File: src/rtl/fsm_serial_stimulus_tx.sv
// Serializes a parallel word MSB-first onto x_out with framing strobes and an idle gap.
// Optional even-parity bit after bit 0 when SERIAL_PARITY_EN is defined.
module fsm_serial_stimulus_tx #(
  parameter int unsigned WIDTH = 8,
  parameter int unsigned GAP   = 2
) (
  input  logic             CLK,
  input  logic             Reset,
  input  logic             load,
  input  logic [WIDTH-1:0] data_in,
  output logic             ready,
  output logic             x_out,
  output logic             busy,
  output logic             frame_start,
  output logic             done
);

  localparam int unsigned CW = $clog2(WIDTH);

  localparam logic [1:0] StIdle   = 2'd0;
  localparam logic [1:0] StShift  = 2'd1;
  localparam logic [1:0] StGap    = 2'd3;
`ifdef SERIAL_PARITY_EN
  localparam logic [1:0] StParity = 2'd2;
`endif

  logic [1:0]       state_q, state_d;
  logic [WIDTH-2:0] shreg_q, shreg_d;
  logic [CW-1:0]    bitcnt_q, bitcnt_d;
  logic [3:0]       gapcnt_q, gapcnt_d;
  logic             ready_q, ready_d;
  logic             x_q, x_d;
  logic             busy_q, busy_d;
  logic             fs_q, fs_d;
  logic             done_q, done_d;
  logic             frame_end;
`ifdef SERIAL_PARITY_EN
  logic             parity_q, parity_d;
`endif

  always_comb begin
    state_d   = state_q;
    shreg_d   = shreg_q;
    bitcnt_d  = bitcnt_q;
    gapcnt_d  = gapcnt_q;
    ready_d   = ready_q;
    x_d       = x_q;
    busy_d    = busy_q;
    fs_d      = fs_q;
    done_d    = done_q;
    frame_end = 1'b0;
`ifdef SERIAL_PARITY_EN
    parity_d  = parity_q;
`endif

    case (state_q)
      StIdle: begin
        if (load && ready_q) begin
          shreg_d  = data_in[WIDTH-2:0];
          x_d      = data_in[WIDTH-1];
          fs_d     = 1'b1;
          done_d   = 1'b0;
          ready_d  = 1'b0;
          busy_d   = 1'b1;
          bitcnt_d = CW'(WIDTH - 1);
          state_d  = StShift;
`ifdef SERIAL_PARITY_EN
          parity_d = ^data_in;
`endif
        end else begin
          // First edge after reset release raises ready here.
          ready_d = 1'b1;
        end
      end

      StShift: begin
        fs_d = 1'b0;
        if (bitcnt_q != '0) begin
          x_d      = shreg_q[WIDTH-2];
          shreg_d  = shreg_q << 1;
          bitcnt_d = bitcnt_q - CW'(1);
`ifndef SERIAL_PARITY_EN
          done_d   = (bitcnt_q == CW'(1));
`endif
        end else begin
`ifdef SERIAL_PARITY_EN
          x_d     = parity_q;
          done_d  = 1'b1;
          state_d = StParity;
`else
          frame_end = 1'b1;
`endif
        end
      end

`ifdef SERIAL_PARITY_EN
      StParity: frame_end = 1'b1;
`endif

      StGap: begin
        if (gapcnt_q == 4'd0) begin
          state_d = StIdle;
          ready_d = 1'b1;
          busy_d  = 1'b0;
        end else begin
          gapcnt_d = gapcnt_q - 4'd1;
        end
      end

      default: state_d = StIdle;
    endcase

    if (frame_end) begin
      done_d = 1'b0;
      x_d    = 1'b0;
      if (GAP > 0) begin
        state_d  = StGap;
        gapcnt_d = 4'(GAP - 1);
      end else begin
        state_d = StIdle;
        ready_d = 1'b1;
        busy_d  = 1'b0;
      end
    end
  end

  always_ff @(posedge CLK or negedge Reset) begin
    if (!Reset) begin
      state_q  <= StIdle;
      shreg_q  <= '0;
      bitcnt_q <= '0;
      gapcnt_q <= '0;
      ready_q  <= 1'b0;
      x_q      <= 1'b0;
      busy_q   <= 1'b0;
      fs_q     <= 1'b0;
      done_q   <= 1'b0;
`ifdef SERIAL_PARITY_EN
      parity_q <= 1'b0;
`endif
    end else begin
      state_q  <= state_d;
      shreg_q  <= shreg_d;
      bitcnt_q <= bitcnt_d;
      gapcnt_q <= gapcnt_d;
      ready_q  <= ready_d;
      x_q      <= x_d;
      busy_q   <= busy_d;
      fs_q     <= fs_d;
      done_q   <= done_d;
`ifdef SERIAL_PARITY_EN
      parity_q <= parity_d;
`endif
    end
  end

  assign ready       = ready_q;
  assign x_out       = x_q;
  assign busy        = busy_q;
  assign frame_start = fs_q;
  assign done        = done_q;

endmodule

File: config.mk
export PLATFORM = ihp-sg13g2
export DESIGN_NAME = fsm_serial_stimulus_tx
export DESIGN_NICKNAME = d
export VERILOG_FILES = /design/src/rtl/fsm_serial_stimulus_tx.sv
export SDC_FILE = /design/constraint.sdc
export NUM_CORES = 1
export LEC_CHECK = 0
export BUFFER_PORTS_ARGS = -buffer_cell sg13g2_buf_2
export CORE_ASPECT_RATIO = 1.4
export CORE_MARGIN = 25
export CORE_UTILIZATION = 28
export DETAILED_ROUTE_END_ITERATION = 16
export PLACE_DENSITY = 0.53
export SYNTH_ARGS = -nofsm -noshare
export SYNTH_HDL_FRONTEND = slang
export SYNTH_SLANG_ARGS = --single-unit
File: constraint.sdc
create_clock -name CLK -period 1.25 [get_ports CLK]
set_clock_uncertainty 0.2 [all_clocks]
set_input_delay 0.25 -clock CLK [delete_from_list [all_inputs] [get_ports CLK]]
set_output_delay 0.25 -clock CLK [all_outputs]
set_load 0.005 [all_outputs]
File: ihp-sg13g2_excerpts/config.mk
# Excerpt of ihp-sg13g2/config.mk
# The design's config.mk overrides what is set with ?=.
export DONT_USE_CELLS += \
sg13g2_lgcp_1 \
sg13g2_sighold \
sg13g2_slgcp_1 \
sg13g2_dfrbp_2
export IO_PLACER_V ?= Metal2
export IO_PLACER_H ?= Metal3
export CORE_MARGIN ?= 17.5
export PLACE_DENSITY ?= 0.65
export MIN_ROUTING_LAYER    ?= Metal2
export MAX_ROUTING_LAYER    ?= Metal5
File: ihp-sg13g2_excerpts/tech.lef
# Excerpt of ihp-sg13g2/lef/sg13g2_tech.lef
LAYER Metal1
  TYPE ROUTING ;
  DIRECTION HORIZONTAL ;
  PITCH 0.42 ;
  WIDTH 0.16 ;
END Metal1
LAYER Metal2
  TYPE ROUTING ;
  DIRECTION VERTICAL ;
  PITCH 0.48 ;
  WIDTH 0.20 ;
END Metal2
LAYER Metal3
  TYPE ROUTING ;
  DIRECTION HORIZONTAL ;
  PITCH 0.42 ;
  WIDTH 0.20 ;
END Metal3
LAYER Metal4
  TYPE ROUTING ;
  DIRECTION VERTICAL ;
  PITCH 0.48 ;
  WIDTH 0.20 ;
END Metal4
LAYER Metal5
  TYPE ROUTING ;
  DIRECTION HORIZONTAL ;
  PITCH 0.42 ;
  WIDTH 0.20 ;
END Metal5
# Excerpt of ihp-sg13g2/lef/sg13g2_stdcell.lef
SITE CoreSite
  CLASS CORE ;
  SIZE 0.48 BY 3.78 ;
END CoreSite
File: ihp-sg13g2_excerpts/setRC.tcl
# Excerpt of ihp-sg13g2/setRC.tcl
# kohm/um and pF/um, for estimates until the routed wires are extracted.
set_layer_rc -layer Metal2 -resistance 2.53519E-03 -capacitance 1.69121E-04
set_layer_rc -layer Metal3 -resistance 1.54329E-03 -capacitance 1.82832E-04
set_layer_rc -layer Metal4 -resistance 6.31424E-04 -capacitance 1.66454E-04
set_layer_rc -layer Metal5 -resistance 6.84051E-04 -capacitance 8.57431E-05
set_wire_rc -signal -resistance 2.07259E-03 -capacitance 1.73072E-04
set_wire_rc -clock -resistance 2.48603E-03 -capacitance 1.44812E-04
File: ihp-sg13g2_excerpts/cells.lib
/* An excerpt, not the whole library; the values are those that the flow read. It holds, for a
   selection of cell families, the type with the most instances after synthesis of run 1. Some cells
   of the worst setup path after synthesis of run 1 are included. Delay tables are given for some
   arcs of that path, cut to the rows and columns near its slews and loads. Other cells, attributes
   and tables are omitted. */
/* ihp-sg13g2/lib/sg13g2_stdcell_typ_1p20V_25C.lib */
library (sg13g2_stdcell_typ_1p20V_25C) {
  delay_model : table_lookup;
  capacitive_load_unit (1,pf);
  leakage_power_unit : "1pW";
  time_unit : "1ns";
  voltage_unit : "1V";
  input_threshold_pct_fall : 50;
  input_threshold_pct_rise : 50;
  nom_temperature : 25;
  nom_voltage : 1.2;
  output_threshold_pct_fall : 50;
  output_threshold_pct_rise : 50;
  slew_lower_threshold_pct_fall : 20;
  slew_lower_threshold_pct_rise : 20;
  slew_upper_threshold_pct_fall : 80;
  slew_upper_threshold_pct_rise : 80;
  operating_conditions (sg13g2_stdcell_typ_1p20V_25C) {
    process : 1;
    temperature : 25;
    voltage : 1.2;
  }
  lu_table_template (TIMING_DELAY_7x7ds1) {
    variable_1 : input_net_transition;
    variable_2 : total_output_net_capacitance;
  }
  cell (sg13g2_buf_4) {
    area : 14.5152;
    pin (X) {
      direction : "output";
      function : "A";
      timing () {
        related_pin : "A";
        timing_sense : positive_unate;
        timing_type : combinational;
        cell_fall (TIMING_DELAY_7x7ds1) {
          index_1 ("0.0186, 0.0966");
          index_2 ("0.001, 0.0936");
          values ( \
            "0.0624446, 0.126646", \
            "0.0998451, 0.165055" \
          );
        }
      }
    }
    pin (A) {
      direction : "input";
      capacitance : 0.00370215;
    }
  }
  cell (sg13g2_dfrbpq_1) {
    area : 48.9888;
    cell_leakage_power : 510.516;
    pin (Q) {
      direction : "output";
      function : "IQ";
      timing () {
        related_pin : "CLK";
        timing_sense : non_unate;
        timing_type : rising_edge;
        cell_rise (TIMING_DELAY_7x7ds1) {
          index_1 ("0.0186, 0.0966");
          index_2 ("0.001, 0.0234");
          values ( \
            "0.156312, 0.221556", \
            "0.193883, 0.259702" \
          );
        }
      }
    }
    pin (CLK) {
      direction : "input";
      capacitance : 0.00276968;
    }
    pin (D) {
      direction : "input";
      capacitance : 0.00141962;
    }
    pin (RESET_B) {
      direction : "input";
      capacitance : 0.00508666;
    }
    ff (IQ,IQN) {
      clear : "RESET_B'";
      clocked_on : "CLK";
      next_state : "D";
    }
  }
  cell (sg13g2_mux2_1) {
    area : 18.144;
    cell_leakage_power : 246.339;
    pin (X) {
      direction : "output";
      function : "(!S*A0)+(S*A1)";
    }
    pin (A0) {
      direction : "input";
      capacitance : 0.00278055;
    }
    pin (A1) {
      direction : "input";
      capacitance : 0.00288461;
    }
    pin (S) {
      direction : "input";
      capacitance : 0.00505031;
    }
  }
  cell (sg13g2_nand2_2) {
    area : 10.8864;
    pin (Y) {
      direction : "output";
      function : "!(A*B)";
      timing () {
        related_pin : "A";
        timing_sense : negative_unate;
        timing_type : combinational;
        cell_rise (TIMING_DELAY_7x7ds1) {
          index_1 ("0.0186, 0.0966");
          index_2 ("0.001, 0.0468");
          values ( \
            "0.0204448, 0.0866931", \
            "0.0389719, 0.129352" \
          );
        }
      }
    }
    pin (A) {
      direction : "input";
      capacitance : 0.00559162;
    }
    pin (B) {
      direction : "input";
      capacitance : 0.00571313;
    }
  }
  cell (sg13g2_nor2b_2) {
    area : 12.7008;
    pin (Y) {
      direction : "output";
      function : "!(A+!B_N)";
      timing () {
        related_pin : "B_N";
        timing_sense : positive_unate;
        timing_type : combinational;
        cell_rise (TIMING_DELAY_7x7ds1) {
          index_1 ("0.0186, 0.0966");
          index_2 ("0.001, 0.0468");
          values ( \
            "0.0785573, 0.213982", \
            "0.116584, 0.252127" \
          );
        }
      }
    }
    pin (A) {
      direction : "input";
      capacitance : 0.00567165;
    }
    pin (B_N) {
      direction : "input";
      capacitance : 0.00268047;
    }
  }
  cell (sg13g2_o21ai_1) {
    area : 9.072;
    cell_leakage_power : 126.64;
    pin (Y) {
      direction : "output";
      function : "!((A1+A2)*B1)";
    }
    pin (A1) {
      direction : "input";
      capacitance : 0.00337155;
    }
    pin (A2) {
      direction : "input";
      capacitance : 0.0033406;
    }
    pin (B1) {
      direction : "input";
      capacitance : 0.00320963;
    }
  }
}
# Yosys cells after proc, flatten, opt, wreduce, memory -nomap -nowiden
# Index checks and enable logic that the tools add are counted.
# Widths: inputs -> output; s select.
# op_classes
addsub,2
eq_ne,11
n_mux,30
n_reduce_logical,15
# op_table
cell,count
$mux 7,2
$pmux 7 s2,1
$mux 1,12
$mux 4,3
$reduce_and 3->1,4
$ne 2x2->1 const B,5
$pmux 1 s2,5
$ne 3x3->1 const B,3
$mux 2,3
$mux 3,2
$pmux 2 s3,1
$pmux 3 s2,1
$reduce_and 2->1,3
$reduce_bool 2->1,3
$reduce_bool 3->1,2
$logic_not 4->1,1
$sub 4x1->4 const B,1
$eq 3x1->1 const B,1
$sub 3x1->3 const B,1
$eq 2x1->1 const B,1
$eq 2x2->1 const B,1
$logic_not 2->1,1
$logic_and 1x1->1,1
# totals
register_bits,21
in_bits,11
out_inout_bits,5
elab_cells,67

# Longest topological paths before layout
# Gate-level depths: netlist of run 1.
# depth
word_depth,5
depth_mapped,5
ltp_nobuf,4

# Worst setup path after synthesis of run 1
# No wires, ideal clock.
# synth_path
path_type,reg-to-reg
start,register state_q[0]
end,register shreg_q[1]
setup_ns,0.122
arrival_ns,0.798
required_ns,0.928
path_slack_ns,0.130
stages_incl_launch_ff,6
path_buffers,1
synth_period_minus_slack_ns,1.120
path_cell_list,dfrbpq_1 > nor2b_2 > nand3b_1 > buf_4 > nand2_2 > mux2_1
# synth_between
elab_chain_cells,3
word_cells_on_any_way,7
cone_classes,eq/ne (3); mux (1); reduce/logical (3)
# synth_lines
element,line,rtl
start: declaration,27,"logic [1:0] state_q, state_d;"
start signal: assignment,129,state_q <= StIdle;
start signal: assignment,142,state_q <= state_d;
$eq 2x1->1 or $logic_not 2->1 (tied branches),56,case (state_q)
$ne 2x2->1 (no line) or $reduce_bool 2->1 (tied branches),-,
$reduce_and 3->1 (no line),-,
end signal: assignment,143,shreg_q <= shreg_d;
end: declaration,28,"logic [WIDTH-2:0] shreg_q, shreg_d;"
# Several ways; a longest one is shown, not always the timed one.
# A chain may end at the register's enable or synchronous reset.

# Worst setup path in the final report of run 1
# Ends and elaborated chain as after synthesis.

# Cells and area after synthesis of run 1, for the excerpt's cell types
# synth_cell_usage
cell_type,count,area_um2
dfrbpq_1,21,1028.8
mux2_1,12,217.7
o21ai_1,10,90.7
buf_4,1,14.5
nor2b_2,1,12.7
nand2_2,1,10.9
types not in the excerpt (17),40,402.8
total,86,1778.1

# Slew, load and delay along the worst setup path after synthesis of run 1
# No wires, ideal clock.
# synth_launch
path_type,reg-to-reg
launch_clock_arrival_ns,0.0000
# synth_path_arcs
cell_type,arc,edge_in_out,in_slew_ns,load_pF,arc_delay_ns,t_out_ns
dfrbpq_1,CLK to Q,rise to rise,0.0000,0.0214,0.2066,0.2066
nor2b_2,B_N to Y,rise to rise,0.0954,0.0118,0.1480,0.3545
nand3b_1,C to Y,rise to fall,0.0781,0.0036,0.0952,0.4498
buf_4,A to X,fall to fall,0.0609,0.0226,0.0978,0.5476
nand2_2,A to Y,fall to rise,0.0334,0.0369,0.0795,0.6270
mux2_1,S to X,rise to fall,0.0918,0.0014,0.1712,0.7983
# synth_path_end
arrival_ns,0.7983
required_ns,0.9283
path_slack_ns,0.1300

==> metrics.md, run 1 <==
| Metric | Value |
|---|---|
| Status | `finished, final reports clean` |
| Slew Viols, Final | `0` |
| Power share of the combinational group | `32.4%` |
| CP Launch Type | `flip-flop` |
| Total power | `2.58 mW` |
| Worst EP required | `1130 ps` |
| Hold_buf cts | `0` |
| RD Place Congestion | `0.493` |
| Top cell type's share of synthesized area | `57.9%` |
| # DRC | `0` |
| Hold Fails Final Rpt | `0` |
| Root Buffer | `buf_4` |
| Rows | `24` |
| Main combinational cell family by area after synthesis | `simple AND/OR/NAND/NOR gates` |
| Core ar. | `6050 um^2` |
| Ports | `16` |
| Dominant cells by area after synthesis | `dfrbpq_1 58%, mux2_1 12%, o21ai_1 5.1%` |
| Diode count | `0` |
| WS Path Type | `flip-flop to flip-flop` |
| PostCTS Resize Cnt | `0` |
| Main flop type after synthesis | `dfrbpq_1` |
| Relative slew margins | `91.2%` |
| CTS buffer count | `5` |
| Actual slew at the worst max-slew pin | `219 ps` |
| Post-synthesis simple-gate area fraction | `17.2%` |
| Setup Viol. Count Final | `0` |
| CTS H-tree lvls | `2` |
| Switching share of total power | `25.8%` |
| Yosys warns | `1` |
| PwrDens | `1250 nW/um^2` |
| Final instance area | `2060 um^2` |
| Die Ht | `144 um` |
| Maximum vdd ir drop | `5.53 mV` |
| Peak Freq | `0.835 GHz` |
| Area growth from synthesis to layout | `16.0%` |
| Syn Std Cell Area | `1780 um^2` |
| GR peak layer | `Metal2` |
| Largest net degree at the start of global routing | `9` |
| Clk pwr share | `12.0%` |
| Final min period | `1200 ps` |
| Routed WL | `3110 um` |
| Syn Area/Cell | `20.7 um^2` |
| Post-detailed-placement half-perimeter wirelength | `2330 um` |
| GRT Overall Usage | `2.61%` |
| Share of cells above drive strength 1 | `22.9%` |
| Iter 0 DRT Violations | `39` |
| Die area | `16900 um^2` |
| Area leader, netlist | `dfrbpq_1` |
| Switching power | `0.664 mW` |
| Cells after Synth | `86` |
| Initial antenna violation count | `0` |
| Post-synthesis mux area share | `12.2%` |
| TritonCTS clock tree | `built` |
| Max-fanout violation count | `0` |
| Port bufs | `15` |
| Nets | `128` |
| Worst Path Arrival | `1080 ps` |
| Yosys cell types | `23` |
| Compound-gate portion of the synthesized area | `10.7%` |
| Synth top cells by count | `21 x dfrbpq_1, 12 x mux2_1, 10 x o21ai_1` |
| Reg power frac | `55.6%` |
| Cell Int Power | `1.91 mW` |
| Clock Latency Late Sink | `190 ps` |
| Worst-case clock buffer depth | `2` |
| Hold Slack | `69.3 ps` |
| # Taps | `0` |
| #FFs+latches synth | `21` |
| Post-synthesis xor/xnor area fraction | `0%` |
| Worst min path class | `input pin to flip-flop` |
| Worst-path clk slew | `40 ps` |
| Clock Sink Count | `21` |
| Via density | `6.04` |
| Vias in the first global route | `776` |
| Post-CTS Setup Repair Bufs | `0` |
| Metal3 global-route usage | `4.36%` |
| LEAKAGE | `256 nW` |
| DP Area | `1950 um^2` |
| Tcrit/Tclk final | `95.9%` |
| Vias | `713` |
| Max-cap violations | `0` |
| Die width | `117 um` |
| Max FO, Critical Path | `8` |
| First-pass GRT wire length | `4720 um` |
| Most numerous cell in the Yosys netlist | `dfrbpq_1` |
| Register area share after synthesis | `57.9%` |
| GR Metal4 Demand/Resource | `0%` |
| Initial Util | `29.4%` |
| TritonRoute pass-1 iters | `4` |
| WL/cell | `26.4 um` |
| Critical path capture point type | `flip-flop` |
| Syn Nets | `97` |
| Overflow after GRT | `0` |
| Post-route ant nets | `0` |
| GR Util Metal2 | `6.29%` |
## power groups by stage
| stage | Clock (mW) | Sequential, mW | Combinational (mW) |
|---|---|---|---|
| after global routing | 0.342 | 1.46 | 0.933 |
| after floorplan | 0 | 1.41 | 0.631 |
| after detailed placement | 0 | 1.45 | 0.815 |
| after global placement | 0 | 1.44 | 0.807 |
| final | 0.310 | 1.43 | 0.835 |
| after CTS | 0.319 | 1.43 | 0.822 |
## cell type report
cell class                 count  area [um^2]
clock buffer                   5         72.6
clock inverter                 3         16.3
fill                         405         3990
inverter                       2         10.9
multi-input combinational     61          715
sequential                    21         1030
timing repair buffer          26          220
## logic make-up (layout without fill, tap and decap cells)
group / Yosys count / in the layout
simple gates: 30 / 30
mux: 12 / 12
compound gates: 19 / 19
buf+inv: 4 / 36
flops: 21 / 21
## registers in the layout, summed over array words and instances, names as in the netlist, 2 cells and up
name      flops
bitcnt_q      3
gapcnt_q      4
shreg_q       7
state_q       2
## worst max-delay path, cell delays in order (launching register included)
cell	delay, ps
dfrbpq_1	250
nor2b_2	170
nand3b_1	140
nand2_2	140
mux2_1	190
## per-stage QoR
stage,instances,TNS (ps),setup WS [ps],util (%)
after floorplan,86,0,130,-
after global routing,118,-3.07,-3.07,34.1
after detailed placement,107,0,65.7,32.3
final,118,0,51.7,34.1
after CTS,115,0,46.9,33.7
after global placement,107,0,72.2,32.3
## per-layer routing
metal	vias to the layer above	wire, um	share of wire [%]
Metal1	387	-	-
Metal2	317	1670	54
Metal3	9	1410	45
Metal4	0	31	1.0
Metal5	-	0	0
## path summary, 6_finish.rpt
check	start	to	slack (ps)	depth (start not counted)
worst max register to register	state_q[0]	shreg_q[1]	50	4
worst min register to register	gapcnt_q[3]	gapcnt_q[3]	100	1
max in group asynchronous	Reset	shreg_q[6]	550	2
worst max-delay path	state_q[0]	shreg_q[1]	50	4
min in group asynchronous	Reset	bitcnt_q[2]	100	1
worst min-delay path	data_in[7]	x_out	70	3
## cells in the final DEF, fill, tap and decap left out, drive strengths merged, types with 4 or more instances in the layout
cell type	instances
buf	31
dfrbpq	21
mux2	12
o21ai	10
nand2	6
inv	5
a21o	5
nand3	5
a21oi	4
nor2	4
Note: power is estimated with default switching activity, not from simulation.
==> run 2: changes to the inputs <==
CORE_MARGIN = 17   (was 25)
PLACE_DENSITY = 0.45   (was 0.53)
==> metrics.md, run 2 (same netlist as run 1, synthesis figures left out) <==
| Metric | Value |
|---|---|
| Status | `finished, final reports clean` |
| Nets | `126 (-1.6%)` |
| Clock Sink Count | `21 (unchanged)` |
| Peak Freq | `0.868 GHz (+4.0%)` |
| Max reg flops | `7 (unchanged)` |
| Max-fanout violation count | `0 (unchanged)` |
| Sequential cell area | `1030 um^2 (unchanged)` |
| Worst Path Arrival | `1030 ps (-50 ps)` |
| Reg-to-Reg Start | `state_q[0]` |
| TritonCTS clock tree | `built` |
| Ports | `16 (unchanged)` |
| PwrDens | `1260 nW/um^2 (+1.1%)` |
| Final instance area | `2070 um^2 (+0.18%)` |
| Core ar. | `6050 um^2 (unchanged)` |
| Port bufs | `15 (unchanged)` |
| Initial Util | `29.4% (unchanged)` |
| Total power | `2.61 mW (+1.2%)` |
| Post-detailed-placement half-perimeter wirelength | `2270 um (-2.9%)` |
| # DRC | `0 (unchanged)` |
| Worst EP required | `1130 ps (about the same)` |
| Biggest regs | `shreg_q (7), gapcnt_q (4), bitcnt_q (3)` |
| Maximum vdd ir drop | `7.54 mV (+36%)` |
| Die Ht | `128 um (-11%)` |
| CTS buffer count | `5 (unchanged)` |
| Number of fillers in the final layout | `404 (-0.25%)` |
| # Taps | `0 (unchanged)` |
| Iter 0 DRT Violations | `30 (-23%)` |
| Critical path capture point type | `flip-flop` |
| Share of cells above drive strength 1 | `25.0% (+2.1 points)` |
| Max FO, Critical Path | `8 (unchanged)` |
| Initial antenna violation count | `0 (unchanged)` |
| Routed WL | `2990 um (-3.9%)` |
| Hold_buf cts | `0 (unchanged)` |
| Startpoint of the worst hold path | `data_in[0]` |
| Worst min path class | `input pin to flip-flop` |
| Setup Viol. Count Final | `0 (unchanged)` |
| TritonRoute pass-1 iters | `4 (unchanged)` |
| Root Buffer | `buf_4` |
| Vias | `702 (-1.5%)` |
| Tcrit/Tclk final | `92.2% (-3.7 points)` |
| First-pass GRT wire length | `4720 um (unchanged)` |
| Most frequent cells in the layout | `21 x dfrbpq_1, 18 x buf_2, 12 x mux2_1` |
| Post-route ant nets | `0 (unchanged)` |
| Relative slew margins | `91.4% (+0.18 points)` |
| GRT Overall Usage | `3.53% (+0.92 points)` |
| WL/cell | `25.8 um (-2.3%)` |
| Area growth from synthesis to layout | `16.2%` |
| CP Launch Type | `flip-flop` |
| Slew Viols, Final | `0 (unchanged)` |
| DP Area | `1960 um^2 (+0.56%)` |
| RD Place Congestion | `0.468 (-5.0%)` |
| Diode count | `0 (unchanged)` |
| Most flop-heavy register | `shreg_q` |
| Die area | `13000 um^2 (-23%)` |
| Hold Fails Final Rpt | `0 (unchanged)` |
| Rows | `24 (unchanged)` |
| Vias in the first global route | `738 (-4.9%)` |
| Clock Latency Late Sink | `190 ps (about the same)` |
| Actual slew at the worst max-slew pin | `215 ps (-4.62 ps)` |
| CP startpoint | `state_q[0]` |
| Worst-case clock buffer depth | `2 (unchanged)` |
| Wl on Metal2 | `1710 um (+2.4%)` |
| Placed cells | `106 (-0.93%)` |
| Metal4 Wirelength | `44 um (+42%)` |
| Largest net degree at the start of global routing | `9 (unchanged)` |
| CTS H-tree lvls | `2 (unchanged)` |
| Multi-input logic area | `715 um^2 (unchanged)` |
| Metal3 wire length | `1230 um (-13%)` |
| Setup slack after layout | `98.1 ps (+46.4 ps)` |
| Worst-path clk slew | `40 ps (about the same)` |
| Max-cap violations | `0 (unchanged)` |
| Final min period | `1150 ps (-46.4 ps)` |
| Via density | `6.05 (+0.15%)` |
| Overflow after GRT | `0 (unchanged)` |
| Non-filler cells in the finished layout | `116 (-1.7%)` |
| Die width | `101 um (-14%)` |
| LEAKAGE | `255 nW (-0.12%)` |
| Worst slack, placed | `48.8 ps (-16.9 ps)` |
| WS Path Type | `flip-flop to flip-flop` |
| R2R Setup Slk | `100 ps (+50 ps)` |
| RSZ-0062 raised after global routing | `true` |
| Commonest non-fill, non-tap cell in the layout | `dfrbpq_1` |
[run 2: cell count changes in the layout (fill, tap and decap cells not counted)]
cell,change
buf_1,-4
buf_2,+1
buf_8,+1
[run 2: routing by layer]
layer   up-vias  global-route usage, %  share of wire [%]
Metal1      385                      -                  -
Metal2      306                   9.78                 57
Metal3        9                   5.13                 41
Metal4        2                      0                1.5
Metal5        -                      0               0.20
[run 2: power by group]
part	total [mW]	switching (mW)	internal, mW
registers	1.43	0.136	1.29
clock network	0.313	0.158	0.155
logic	0.866	0.375	0.491
total	2.61	0.669	1.94
[run 2: critical path: stages, from the launching register on]
cell	delay (ps)
dfrbpq_1	250
nor2b_2	140
nand3b_1	120
nand2_2	130
mux2_1	180
[run 2: what timing repair did]
action	CTS	global route
endpoints found under the setup margin	0	9
setup buffers	0	2
endpoints found under the hold margin	0	0
resized for setup	0	0
[run 2: cell type report]
type	count	share of cell area, %
clock buffer	5	3.51
inverter	2	0.527
timing repair buffer	24	10.8
clock inverter	3	0.790
multi-input combinational	61	34.6
sequential	21	49.8
[run 2: stage by stage]
step	utilization [%]	hold slack, ps	TNS, ps
floorplan	-	77.6	0
global placement	32.4	89.8	0
detailed placement	32.4	97.9	0
CTS	33.9	73.7	0
global route	34.1	68.0	-11.0
finish	34.1	77.1	0
[run 2: final timing paths]
path / end / depth (start not counted)
setup reg to reg: shreg_q[3] / 4
min in group asynchronous: state_q[1] / 1
hold reg to reg: gapcnt_q[3] / 1
max in group asynchronous: x_out / 2
hold / removal: shreg_q[0] / 3
setup / recovery: shreg_q[3] / 4
==> run 3: changes to the inputs <==
CELL_PAD_IN_SITES_DETAIL_PLACEMENT = 1   (was unset)
CELL_PAD_IN_SITES_GLOBAL_PLACEMENT = 1   (was unset)
PLACE_DENSITY = 0.52   (was 0.45)
==> metrics.md, run 3 (same netlist as run 1, synthesis figures left out) <==
| Metric | Value |
|---|---|
| Initial antenna violation count | `0 (unchanged)` |
| Die area | `13000 um^2 (unchanged)` |
| WS Path Type | `flip-flop to flip-flop` |
| Commonest non-fill, non-tap cell in the layout | `dfrbpq_1` |
| WL/cell | `27.9 um (+8.2%)` |
| Post-route ant nets | `0 (unchanged)` |
| RD Place Congestion | `0.460 (-1.6%)` |
| Status | `finished, final reports clean` |
| Die width | `101 um (unchanged)` |
| Peak Freq | `0.850 GHz (-2.0%)` |
| Hold Fails Final Rpt | `0 (unchanged)` |
| Port bufs | `15 (unchanged)` |
| Worst-case clock buffer depth | `2 (unchanged)` |
| Final setup TNS | `0 ps (unchanged)` |
| Max-fanout violation count | `0 (unchanged)` |
| PwrDens | `1260 nW/um^2 (-0.28%)` |
| Vias in the first global route | `792 (+7.3%)` |
| DP Area | `1970 um^2 (about the same)` |
| Routed WL | `3230 um (+8.2%)` |
| RSZ-0062 raised after global routing | `false` |
| Via density | `6.20 (+2.4%)` |
| Post-layout util | `34.0% (-0.18 points)` |
| CTS H-tree lvls | `2 (unchanged)` |
| Metal4 Wirelength | `43 um (-2.3%)` |
| Cell Int Power | `1.91 mW (-1.3%)` |
| Worst EP required | `1120 ps (about the same)` |
| Reg power frac | `55.3% (+0.5 points)` |
| Vias | `719 (+2.4%)` |
| Most frequent cells in the layout | `20 x dfrbpq_1, 16 x buf_2, 12 x mux2_1` |
| Slowest-stage cell, CP | `dfrbpq_1` |
| Max-cap violations | `0 (unchanged)` |
| First-pass GRT wire length | `5200 um (+10%)` |
| Share of cells above drive strength 1 | `24.1% (-0.86 points)` |
| Overflow after GRT | `0 (unchanged)` |
| Clk pwr share | `11.9% (about the same)` |
| Power share of the combinational group | `32.8% (-0.4 points)` |
| Clock Sink Count | `21 (unchanged)` |
| CP Launch Type | `flip-flop` |
| Biggest regs | `shreg_q (7), gapcnt_q (4), bitcnt_q (3)` |
| Tcrit/Tclk final | `94.1% (+1.9 points)` |
| Core ar. | `6050 um^2 (unchanged)` |
| GRT Overall Usage | `3.84% (+0.31 points)` |
| Relative slew margins | `91.9% (+0.44 points)` |
| Initial Util | `29.4% (unchanged)` |
| Nets | `126 (unchanged)` |
| Post-CTS Setup Repair Bufs | `0 (unchanged)` |
| Post-detailed-placement half-perimeter wirelength | `2510 um (+11%)` |
| TritonRoute pass-1 iters | `4 (unchanged)` |
| LEAKAGE | `250 nW (-2.2%)` |
| Critical path capture point type | `flip-flop` |
| TritonCTS clock tree | `built` |
| Switching share of total power | `26.0% (+0.36 points)` |
| # Taps | `0 (unchanged)` |
| Ports | `16 (unchanged)` |
| Clock Latency Late Sink | `190 ps (about the same)` |
| Total power | `2.59 mW (-0.80%)` |
| # DRC | `0 (unchanged)` |
| Die Ht | `128 um (unchanged)` |
| Worst-path clk slew | `40 ps (about the same)` |
| Final instance area | `2060 um^2 (-0.53%)` |
| Max FO, Critical Path | `8 (unchanged)` |
| Max incr delay on CP | `260 ps (about the same)` |
| Most flop-heavy register | `shreg_q` |
| Maximum vdd ir drop | `4.92 mV (-35%)` |
| Largest net degree at the start of global routing | `9 (unchanged)` |
| Worst Path Arrival | `1050 ps (+20 ps)` |
| Rows | `24 (unchanged)` |
| Diode count | `0 (unchanged)` |
| Actual slew at the worst max-slew pin | `204 ps (-10.9 ps)` |
| Worst path cell trace | `nor2b_2 -> nand3b_1 -> nand2_2 -> mux2_1` |
| Slew Viols, Final | `0 (unchanged)` |
| CTS buffer count | `5 (unchanged)` |
| Wl on Metal2 | `1950 um (+14%)` |
| Switching power | `0.673 mW (+0.59%)` |
| Max reg flops | `7 (unchanged)` |
| Worst min path class | `input pin to flip-flop` |
| Area growth from synthesis to layout | `15.6%` |
| Iter 0 DRT Violations | `31 (+3.3%)` |
| Final min period | `1180 ps (+23.9 ps)` |
| Root Buffer | `buf_4` |
| Setup Viol. Count Final | `0 (unchanged)` |
| Metal3 wire length | `1240 um (+1.1%)` |
==> run 3: final timing paths <==
kind | endpoint | slack [ps] | from | cells after the start
setup / recovery | shreg_q[4] | 70 | state_q[0] | 4
hold / removal | x_out | 80 | data_in[7] | 3
setup reg to reg | shreg_q[4] | 70 | state_q[0] | 4
hold reg to reg | x_out | 110 | x_out | 2
max in group asynchronous | shreg_q[4] | 510 | Reset | 2
min in group asynchronous | gapcnt_q[2] | 90 | Reset | 1
==> run 3: power groups by stage <==
stage | clock network (mW) | logic, mW | registers (mW)
CTS | 0.322 | 0.877 | 1.43
detailed placement | 0 | 0.871 | 1.44
floorplan | 0 | 0.631 | 1.41
global placement | 0 | 0.852 | 1.43
finish | 0.307 | 0.848 | 1.43
global route | 0.352 | 0.954 | 1.46
==> run 3: stage by stage <==
step / hold slack, ps / setup WS, ps / std cells
after floorplan: 77.6 / 130 / 86
after global placement: 82.8 / 38.5 / 108
after detailed placement: 88.3 / 28.8 / 108
after CTS: 75.7 / 61.7 / 116
after global routing: 73.7 / 9.26 / 116
final: 83.2 / 74.1 / 116
==> run 3: critical path, delay by kind of cell (launching register included) <==
family           cells  cell delay [ps]
flip-flops           1              260
AND/OR/NAND/NOR      3              420
multiplexers         1              190
==> run 3: cell type report <==
class,count,area (um^2)
clock buffers,5,72.6
repair buffers,24,210
clock inverters,3,16.3
flip-flops and latches,21,1030
fillers,434,4000
multi-input cells,61,715
inverters,2,10.9
==> run 3: repair_timing <==
action | in CTS | in global routing
resized for setup | 0 | 1
endpoints found under the hold margin | 0 | 0
hold buffers | 0 | 0
endpoints found under the setup margin | 0 | 1
==> run 3: layer usage <==
metal / up-vias / global-route usage [%] / share of wire [%]
Metal4: 0 / 0 / 1.3
Metal2: 324 / 11.0 / 60
Metal3: 9 / 5.29 / 38
Metal5: - / 0 / 0
Metal1: 386 / - / -
